### src/rtl/hazard_pkg.sv
// Shared types and helpers for the hazard / forwarding unit.
// Holds the forwarding-select encoding, the per-stage shadow record and
// the producer-match function used for both EX operands.
package hazard_pkg;

    localparam int REG_ADDR_W = 5;
    localparam int SEL_W      = 2;

    // Operand mux selector encoding (2'b11 is never produced)
    typedef enum logic [SEL_W-1:0] {
        FWD_RF  = 2'b00,
        FWD_WB  = 2'b01,
        FWD_MEM = 2'b10
    } fwd_sel_e;

    // Shadow copy of the control fields carried by one pipeline stage
    typedef struct packed {
        logic                  valid;
        logic [REG_ADDR_W-1:0] rd;
        logic                  reg_write;
        logic                  mem_read;
    } stage_t;

    localparam stage_t STAGE_EMPTY = '0;

    // A stage produces a value only if it is real, writes, and targets a non-x0 register
    function automatic logic is_producer(input stage_t s);
        return s.valid && s.reg_write && (s.rd != '0);
    endfunction

    function automatic logic hits(input stage_t s, input logic [REG_ADDR_W-1:0] rs);
        return is_producer(s) && (s.rd == rs);
    endfunction

    // Newest producer wins: EX/MEM before MEM/WB, otherwise the register file
    function automatic fwd_sel_e fwd_select(input logic [REG_ADDR_W-1:0] rs,
                                            input stage_t exmem,
                                            input stage_t memwb);
        if (hits(exmem, rs)) begin
            return FWD_MEM;
        end
        if (hits(memwb, rs)) begin
            return FWD_WB;
        end
        return FWD_RF;
    endfunction

endpackage

### src/rtl/hazard_forward_unit_shadow_stage.sv
// One registered shadow entry of the pipeline control fields.
// A bubble loads an empty (invalid) entry instead of the incoming one.
module hazard_shadow_stage
    import hazard_pkg::*;
(
    input  logic   clk,
    input  logic   reset,
    input  logic   bubble,
    input  stage_t d,
    output stage_t q
);

    stage_t q_reg;

    // Advance every cycle; reset and bubble both load an empty entry
    always_ff @(posedge clk) begin
        if (reset) begin
            q_reg <= STAGE_EMPTY;
        end else if (bubble) begin
            q_reg <= STAGE_EMPTY;
        end else begin
            q_reg <= d;
        end
    end

    assign q = q_reg;

endmodule

### src/rtl/hazard_forward_unit.sv
// Hazard detection and operand forwarding for a 5-stage pipeline.
// Shadows ID/EX, EX/MEM and MEM/WB control fields, drives the EX operand
// mux selects, the load-use stall and the taken-branch flushes.
// Optional feature macro: HAZARD_FORWARDING_EN (defined = forwarding with
// load-use stall only; undefined = no forwarding, stall on any EX/MEM-or-newer
// producer match).
module hazard_forward_unit
    import hazard_pkg::*;
#(
    parameter int RegAddrWidth = REG_ADDR_W,
    parameter int SelWidth     = SEL_W
) (
    input  logic                    clk,
    input  logic                    reset,
    input  logic                    id_valid,
    input  logic [RegAddrWidth-1:0] id_rs1,
    input  logic [RegAddrWidth-1:0] id_rs2,
    input  logic [RegAddrWidth-1:0] id_rd,
    input  logic                    id_reg_write,
    input  logic                    id_mem_read,
    input  logic                    ex_branch_taken,
    output logic [SelWidth-1:0]     fwd_sel_a,
    output logic [SelWidth-1:0]     fwd_sel_b,
    output logic                    stall,
    output logic                    flush_ifid,
    output logic                    flush_idex
);

    localparam int NUM_STAGES = 3;   // 0: ID/EX, 1: EX/MEM, 2: MEM/WB

    stage_t id_stage;
    stage_t chain_d [NUM_STAGES];
    stage_t chain_q [NUM_STAGES];
    logic   idex_bubble;
    logic   load_use;

    logic [RegAddrWidth-1:0] idex_rs1_reg;
    logic [RegAddrWidth-1:0] idex_rs2_reg;

    fwd_sel_e fwd_a;
    fwd_sel_e fwd_b;

    assign id_stage = '{valid: id_valid, rd: id_rd, reg_write: id_reg_write, mem_read: id_mem_read};

    // A stall or a taken branch both leave an empty slot behind in ID/EX
    assign idex_bubble = stall | ex_branch_taken;

    generate
        for (genvar gi = 0; gi < NUM_STAGES; gi++) begin : g_stage
            if (gi == 0) begin : g_head
                assign chain_d[gi] = id_stage;
            end else begin : g_tail
                assign chain_d[gi] = chain_q[gi-1];
            end

            hazard_shadow_stage u_stage (
                .clk    (clk),
                .reset  (reset),
                .bubble ((gi == 0) ? idex_bubble : 1'b0),
                .d      (chain_d[gi]),
                .q      (chain_q[gi])
            );
        end
    endgenerate

    // Source registers of the instruction entering EX, cleared with a bubble
    always_ff @(posedge clk) begin
        if (reset || idex_bubble) begin
            idex_rs1_reg <= '0;
            idex_rs2_reg <= '0;
        end else begin
            idex_rs1_reg <= id_rs1;
            idex_rs2_reg <= id_rs2;
        end
    end

`ifdef HAZARD_FORWARDING_EN
    // Forward from the newest producer; only a load one stage ahead forces a stall
    always_comb begin
        fwd_a    = fwd_select(idex_rs1_reg, chain_q[1], chain_q[2]);
        fwd_b    = fwd_select(idex_rs2_reg, chain_q[1], chain_q[2]);
        load_use = id_valid && chain_q[0].mem_read &&
                   (hits(chain_q[0], id_rs1) || hits(chain_q[0], id_rs2));
    end
`else
    // No bypass paths: wait until the producer has reached MEM/WB (write-first RF)
    always_comb begin
        fwd_a    = FWD_RF;
        fwd_b    = FWD_RF;
        load_use = id_valid &&
                   (hits(chain_q[0], id_rs1) || hits(chain_q[0], id_rs2) ||
                    hits(chain_q[1], id_rs1) || hits(chain_q[1], id_rs2));
    end
`endif

    assign fwd_sel_a  = fwd_a;
    assign fwd_sel_b  = fwd_b;
    // A taken branch discards the decode instruction, so it never stalls
    assign stall      = load_use & ~ex_branch_taken;
    assign flush_ifid = ex_branch_taken;
    assign flush_idex = ex_branch_taken;

    // Fields that the selected build does not consume
    logic unused_sink;
    assign unused_sink = ^{chain_q[2], idex_rs1_reg, idex_rs2_reg};

endmodule
### config.mk
export PLATFORM = asap7
export DESIGN_NAME = hazard_forward_unit
export DESIGN_NICKNAME = d
export VERILOG_FILES = /design/src/rtl/hazard_pkg.sv /design/src/rtl/hazard_forward_unit_shadow_stage.sv /design/src/rtl/hazard_forward_unit.sv
export SDC_FILE = /design/constraint.sdc
export NUM_CORES = 1
export LEC_CHECK = 0
export BUFFER_PORTS_ARGS = -buffer_cell BUFx2_ASAP7_75t_R
export CORE_MARGIN = 3
export CORE_UTILIZATION = 30
export CORNER = TC
export CTS_CLUSTER_SIZE = 14
export DETAILED_ROUTE_END_ITERATION = 16
export PLACE_DENSITY = 0.58
export SETUP_SLACK_MARGIN = 10.0
export SLEW_MARGIN = 20
export SYNTH_ARGS = -nofsm -noshare
export SYNTH_HDL_FRONTEND = slang
export SYNTH_SLANG_ARGS = --single-unit
### constraint.sdc
# times in ps, capacitances in fF
create_clock -name clk -period 250 [get_ports clk]
set_input_delay 37.5 -clock clk [delete_from_list [all_inputs] [get_ports clk]]
set_output_delay 37.5 -clock clk [all_outputs]
set_load 5 [all_outputs]
==> results.cfg, run 1 <==
[worst_setup_path]
path_class = register to primary output
cp_max_fo = 4
worstSetupEndpointType = primary output
start_kind = register
worstPathRequired_ps = 213
arrival_ps = 266

[yosys]
synth_seq_area_share_pct = 38.36
synth_warnings = 1
synth_comb_area_leader = XOR/XNOR gates
syn_area_um2 = 10.64
synth_cell_type_count = 12
synth-adder-area-share_pct = 0
synth_cells = 71
yosys_register_bits = 14
synthSimpleGateAreaFrac_pct = 23.01
avgSynthCellArea_um2 = 0.1499
synth_xor_area_share_pct = 30.27
synth_compound_area_share_pct = 1.918

[routing]
drtPass1Iterations = 2
wl_um = 246
antenna_left = 0
drc = 0
drtIter0Drc = 6
avgRoutedWirePerCell_um = 1.720
vias_per_cell = 5.028
vias = 719

[die]
start_util_pct = 31.89
die_x_um = 11.96
fp.coreArea_um2 = 33.37
num_rows = 21
ios = 28
die_area_um2 = 142.9
die_y_um = 11.96

[clock_tree]
cts-root-buf = BUFx2
htree_num_levels = 1
clock-sinks = 14
cts_buffer_depth = 2
cts_tree = done
clk_pin_slew_ps = 25
numCtsBuffers = 3
clock_latency_ps = 42

[worst_hold_path]
min_path_type = input port to register

[timing]
finalMaxSlewViolations = 0
final_hold_viol_count = 0
worst_slew_pin_slew_ps = 51.87
hold-worst-slack_ps = 9.425
timing.slew.headroom_pct = 83.79
min_period_ps = 303.8
setup_tns_ps = -56.70
fmax_mhz = 3291
skew_ps = 2.770
finalWorstSetupSlack_ps = -53.85
rsz0062_at_grt = true
finalSetupViolCount = 2
min_period_over_period_pct = 121.5

[placement]
dp.cells = 137
port_buffers = 22
gp_congestion = 0.4546
dp_hpwl_um = 216.5
placed_area_um2 = 13.68

[pwr]
leakage_nw = 11.51
max-vdd-ir-drop_v = 0.004809
powerDensity_nw_per_um2 = 9611

[grt]
grt_pass1_wl_um = 375
globalRouteTotalUtil_pct = 2.177
gr-total-overflow = 0
use_m2_pct = 4.051
grt_pass1_vias = 736
grt_max_degree = 10
use_m4_pct = 2.713
m3_usage_pct = 3.011
top_usage_layer = M2

[layout]
area_delta_synth_final_pct = 36.44
final_area_um2 = 14.52
drive_gt1_share_pct = 56.44
num-fill-cells = 176
nNetsFinal = 123
diodes = 0
layout.cells.non_filler = 143
largest_register_ffs = 14
utilization_pct = 43.51

[status]
status = complete, but fails checks
violations = setup timing

[run]
cap_violations = 0
[critical path, stage by stage, from the launching register on]
cell	delay, ps
DFFHQNx1	69
XNOR2x2	41
OR5x1	48
AO21x2	31
NAND2x2	14
BUFx6f	20
[report_power, final]
group	internal (mW)	leakage, nW	switching, mW
registers	0.0681	3.12	0.00245
clock network	0.0196	0.341	0.0206
logic	0.0175	8.05	0.0113
total	0.105	11.5	0.0344
[final timing paths]
path | start | to | slack (ps) | cells past startpoint
setup / recovery | g_stage[0].u_stage.q[2] | stall | -54 | 5
setup reg to reg | g_stage[0].u_stage.q[5] | g_stage[0].u_stage.q[7] | -3 | 6
hold reg to reg | g_stage[0].u_stage.q[1] | g_stage[1].u_stage.q[1] | 53 | 1
hold / removal | id_rd[0] | g_stage[0].u_stage.q[2] | 9 | 2
[synth_stat cells]
| master | number | area, um2 |
|---|---|---|
| OR5x1 | 6 | 0.6998 |
| XNOR2x2 | 19 | 3.047 |
| AO21x2 | 2 | 0.2041 |
| AND5x1 | 3 | 0.3499 |
| DFFHQNx1 | 14 | 4.082 |
| BUFx2 | 7 | 0.5103 |
| AND4x1 | 6 | 0.6124 |
| TIELOx1 | 1 | 0.04374 |
| NAND2x1 | 1 | 0.08748 |
| INVx1 | 3 | 0.1312 |
| XNOR2x1 | 1 | 0.1750 |
| NOR2x1 | 8 | 0.6998 |
[per-layer routing]
layer	wire length (um)	vias up
M1	-	296
M6	0	0
M3	80	44
M4	54	14
M5	21	0
M2	89	365
M7	0	-
[layout make-up]
class,instances,area (um2),area share (%)
repair buffers,30,2.464,16.97
tie cells,4,0.1750,1.205
well taps,42,1.225,8.434
clock buffers,4,0.3353,2.309
inverters,3,0.1312,0.9036
flip-flops and latches,14,4.082,28.11
multi-input cells,46,6.109,42.07
[kinds of logic (layout without fill, tap and decap cells)]
kind of cell	Yosys count	count (layout)
buffers and inverters	10	37
AND/OR/NAND/NOR	24	24
other	1	4
AO/OA/AOI/OAI	2	2
flip-flops	14	14
XOR/XNOR	20	20
[what timing repair did]
item | CTS | global route
gates resized for setup | 3 | 4
hold buffers | 0 | 0
pin swaps | 6 | 17
setup buffers | 1 | 1
endpoints found under the hold margin | 0 | 0
setup endpoints to repair | 2 | 8
cloned | 0 | 0
[metrics by stage]
step / setup WS, ps / total power, mW
finish: -53.85 / 0.1396
global route: -62.04 / 0.1437
CTS: -55.11 / 0.1400
detailed placement: -11.69 / 0.1014
global placement: -10.58 / 0.1012
floorplan: 6.850 / 0.09338
[placed cells by master, fill, tap and decap left out]
cell type  instances
DFFHQNx1          14
TIELOx1            4
XNOR2x1            1
INVx1              3
BUFx3              6
NAND2x2            1
NOR2x1             8
AND5x1             2
AND4x1             6
BUFx6f             2
AND5x2             1
OR5x1              6
XNOR2x2           19
BUFx2             24
AO21x2             2
BUFx4f             2
No activity file was read; power rests on OpenSTA's default activity.
==> run 2, diff against run 1 <==
CORE_ASPECT_RATIO = 0.75   (was unset)
CORE_UTILIZATION = 25   (was 30)
PLACE_DENSITY = 0.52   (was 0.58)
==> results.cfg, run 2 (synthesis gave the netlist of run 1 again) <==
[grt]
use_m2_pct = 4.063
grt_pass1_vias = 720
use_m4_pct = 1.469
grt_max_degree = 10
grt_pass1_wl_um = 374
globalRouteTotalUtil_pct = 1.987
gr-total-overflow = 0
top_usage_layer = M2
m3_usage_pct = 2.559

[pwr]
p_total_mw = 0.1388
max-vdd-ir-drop_v = 0.002427
powerDensity_nw_per_um2 = 9736
leakage_nw = 11.12

[placement]
gp_congestion = 0.5392
dp.cells = 134
port_buffers = 22

[worst_hold_path]
hold_path_depth = 2
holdPathEnd = g_stage[0].u_stage.q[3]
min_path_type = input port to register
hold_start = id_rd[1]

[routing]
drtPass1Iterations = 2
vias_per_cell = 5.180
antenna_left = 0
avgRoutedWirePerCell_um = 1.842
wl_um = 256
vias = 720
drtIter0Drc = 26
drc = 0

[worst_setup_path]
worstPathRequired_ps = 213
cp_max_fo = 4
path_class = register to primary output
r2r_start = g_stage[0].u_stage.q[4]
ff2ff_setup_slack_ps = -10
r2r_end = g_stage[0].u_stage.q[7]
worstSetupEndpointType = primary output
start_kind = register
arrival_ps = 271
r2r_cells = 6

[timing]
rsz0062_at_grt = true
timing.slew.headroom_pct = 83.39
worst_slew_pin_slew_ps = 53.15
skew_ps = 2.730
finalMaxSlewViolations = 0
min_period_ps = 308.1
fmax_mhz = 3246
finalWorstSetupSlack_ps = -58.08
finalSetupViolCount = 8
final_hold_viol_count = 0
min_period_over_period_pct = 123.2

[layout]
nNetsFinal = 121
layout.cells.non_filler = 139
area_delta_synth_final_pct = 33.98
num-fill-cells = 202
drive_gt1_share_pct = 55.56
utilization_pct = 35.18
largest_register_ffs = 14
final_common_cell = BUFx2
final_cell_mix = 24 x BUFx2, 19 x XNOR2x2, 14 x DFFHQNx1
diodes = 0

[status]
status = complete, but fails checks
violations = setup timing

[run]
cap_violations = 0

[clock_tree]
clock_latency_ps = 42
htree_num_levels = 1
cts_buffer_depth = 2
cts-root-buf = BUFx2
clock-sinks = 14
clk_pin_slew_ps = 25
cts_tree = done
numCtsBuffers = 3

[die]
fp.coreArea_um2 = 40.53
num_rows = 20
die_y_um = 11.65
die_x_um = 13.53
start_util_pct = 26.26
ios = 28
die_area_um2 = 157.7
-- run 2: cell types whose count changed in the layout (fill, tap and decap cells not counted) --
| cell | previous run | this run |
|---|---|---|
| BUFx3 | 6 | 5 |
| BUFx4f | 2 | 1 |
-- run 2: area by class of cell --
| cell class | instances | area, um2 | share of cell area (%) |
|---|---|---|---|
| Tie cell | 4 | 0.1750 | 1.227 |
| Clock buffer | 4 | 0.3353 | 2.352 |
| Timing Repair Buffer | 28 | 2.260 | 15.85 |
| Sequential cell | 14 | 4.082 | 28.63 |
| Multi-Input combinational cell | 46 | 6.109 | 42.84 |
| Inverter | 3 | 0.1312 | 0.9202 |
| Tap cell | 40 | 1.166 | 8.180 |
-- run 2: critical path, stage by stage, from the launching register on --
cell      delay [ps]
DFFHQNx1          73
XNOR2x2           42
OR5x1             48
AO21x2            32
NAND2x2           13
BUFx6f            19
-- run 2: worst max-delay path by stage --
stage	start	slack, ps	endpoint
6_report	g_stage[0].u_stage.q[4]	-58	stall
5_1_grt	g_stage[0].u_stage.q[4]	-67	stall
4_1_cts	g_stage[0].u_stage.q[2]	-60	stall
3_5_place_dp	g_stage[0].u_stage.q[2]	-16	stall
3_3_place_gp	g_stage[0].u_stage.q[2]	-15	stall
2_1_floorplan	g_stage[0].u_stage.q[2]	7	stall
-- run 2: per-layer routing --
layer	routed length, um	vias to the layer above	share of wire (%)
M5	36	0	14
M3	81	45	32
M6	0	0	0
M7	0	-	0
M1	-	292	-
M4	39	17	15
M2	98	366	38
-- run 2: repair_timing --
item,CTS,global route
setup endpoints to repair,8,8
cloned,0,0
resized for setup,3,3
pin swaps,3,11
setup buffers,0,1
hold buffers,0,0
-- run 2: power breakdown --
part	total, mW	leakage (nW)	internal (mW)	switching [mW]
registers	0.0706	3.12	0.0681	0.00254
logic	0.0283	7.66	0.0170	0.0112
clock network	0.0399	0.341	0.0196	0.0203
-- run 2: through the flow --
stage / cell area [um2] / hold slack, ps / setup slack [ps] / TNS [ps]
2_1_floorplan: 10.83 / 39.55 / 6.850 / 0
3_3_place_gp: 13.53 / 52.97 / -14.90 / -14.90
3_5_place_dp: 13.53 / 53.73 / -15.80 / -15.80
4_1_cts: 13.94 / 7.226 / -59.59 / -59.65
5_1_grt: 14.26 / 6.895 / -67.32 / -135.7
6_report: 14.26 / 9.858 / -58.08 / -89.08
==> run 3, diff against run 2 <==
CAP_MARGIN = 20   (was unset)
PLACE_DENSITY = unset   (was 0.52)
==> results.cfg, run 3 (synthesis gave the netlist of run 1 again) <==
[timing]
finalSetupViolCount = 1
skew_ps = 2.775
setup_tns_ps = -52.89
rsz0062_at_grt = true
min_period_over_period_pct = 121.2
finalWorstSetupSlack_ps = -52.89
finalMaxSlewViolations = 0
timing.slew.headroom_pct = 83.76
worst_slew_pin_slew_ps = 51.97
fmax_mhz = 3301
final_hold_viol_count = 0
min_period_ps = 302.9
hold-worst-slack_ps = 10.65

[status]
status = complete, but fails checks
violations = setup timing

[placement]
dp_hpwl_um = 230.9
placed_area_um2 = 13.44
dpl_worst_slack_ps = -14.75
gp_congestion = 0.5377
port_buffers = 22
dp.cells = 133

[pwr]
p_total_mw = 0.1297
max-vdd-ir-drop_v = 0.002056
powerDensity_nw_per_um2 = 9265
leakage_nw = 10.84

[layout]
final_common_cell = BUFx2
final_cell_mix = 24 x BUFx2, 19 x XNOR2x2, 14 x DFFHQNx1
nNetsFinal = 122
area_delta_synth_final_pct = 31.51
utilization_pct = 34.53
largest_register_ffs = 14
layout.cells.non_filler = 139
diodes = 0
final_area_um2 = 14.00
drive_gt1_share_pct = 54.55

[die]
ios = 28
die_x_um = 13.53
die_area_um2 = 157.7
die_y_um = 11.65
fp.coreArea_um2 = 40.53
num_rows = 20
start_util_pct = 26.26

[clock_tree]
cts-root-buf = BUFx2
cts_hold_buf = 0
cts_buffer_depth = 2
clock-sinks = 14
numCtsBuffers = 3
clock_latency_ps = 41
cts_tree = done
htree_num_levels = 1
clk_pin_slew_ps = 21

[worst_setup_path]
r2r_cells = 5
worstPathRequired_ps = 213
startpoint = g_stage[0].u_stage.q[2]
cp-endpoint = stall
ff2ff_setup_slack_ps = 5
path_class = register to primary output
arrival_ps = 265
worstSetupEndpointType = primary output
r2r_start = g_stage[0].u_stage.q[2]
start_kind = register
cp_max_fo = 4
r2r_end = g_stage[0].u_stage.q[7]

[routing]
avgRoutedWirePerCell_um = 1.871
antenna_left = 0
drtPass1Iterations = 2
drtIter0Drc = 18
drc = 0
vias = 714
vias_per_cell = 5.137
wl_um = 260

[grt]
grt_max_degree = 10
globalRouteTotalUtil_pct = 2.018
gr-total-overflow = 0
grt_pass1_vias = 728
grt_pass1_wl_um = 385

[worst_hold_path]
hold_path_depth = 2
min_path_type = input port to register

[run]
cap_violations = 0
## run 3: how the worst min path moves through the flow
stage | startpoint | endpoint | slack, ps
floorplan | id_reg_write | g_stage[0].u_stage.q[1] | 40
detailed placement | g_stage[0].u_stage.q[1] | g_stage[1].u_stage.q[1] | 53
global route | id_rd[4] | g_stage[0].u_stage.q[6] | 9
finish | id_reg_write | g_stage[0].u_stage.q[1] | 11
CTS | id_reg_write | g_stage[0].u_stage.q[1] | 10
global placement | g_stage[0].u_stage.q[1] | g_stage[1].u_stage.q[1] | 53
## run 3: repair_timing
item,4_1_cts,5_1_grt
setup buffers,1,2
resized for setup,3,0
pin swaps,3,2
setup endpoints to repair,7,8
## run 3: power breakdown
group	total [mW]	internal [mW]	switching [mW]
logic	0.0285	0.0172	0.0112
registers	0.0707	0.0682	0.00248
clock network	0.0305	0.0124	0.0181
total	0.130	0.0979	0.0318
## run 3: worst max-delay path, stage by stage (launching register included)
cell and delay [ps]:
DFFHQNx1 70, XNOR2x2 42, OR5x1 46, AO21x2 32, NAND2x2 13, BUFx6f 20
## run 3: layout make-up
type / instances / area, um2
tap: 40 / 1.166
inverter: 3 / 0.1312
timing repair buffer: 29 / 2.289
multi-input combinational: 46 / 5.934
clock buffer: 3 / 0.2187
tie: 4 / 0.1750
sequential: 14 / 4.082
fill: 212 / 26.54
## run 3: routing by layer
layer / vias to the layer above / wire length, um / share of wire [%] / GRT usage, %
M1: 293 / - / - / -
M2: 361 / 94 / 36 / 4.001
M3: 47 / 89 / 34 / 2.711
M4: 13 / 58 / 22 / 2.659
M5: 0 / 18 / 6.9 / 0.8720
M6: 0 / 0 / 0 / 0
M7: - / 0 / 0 / 0
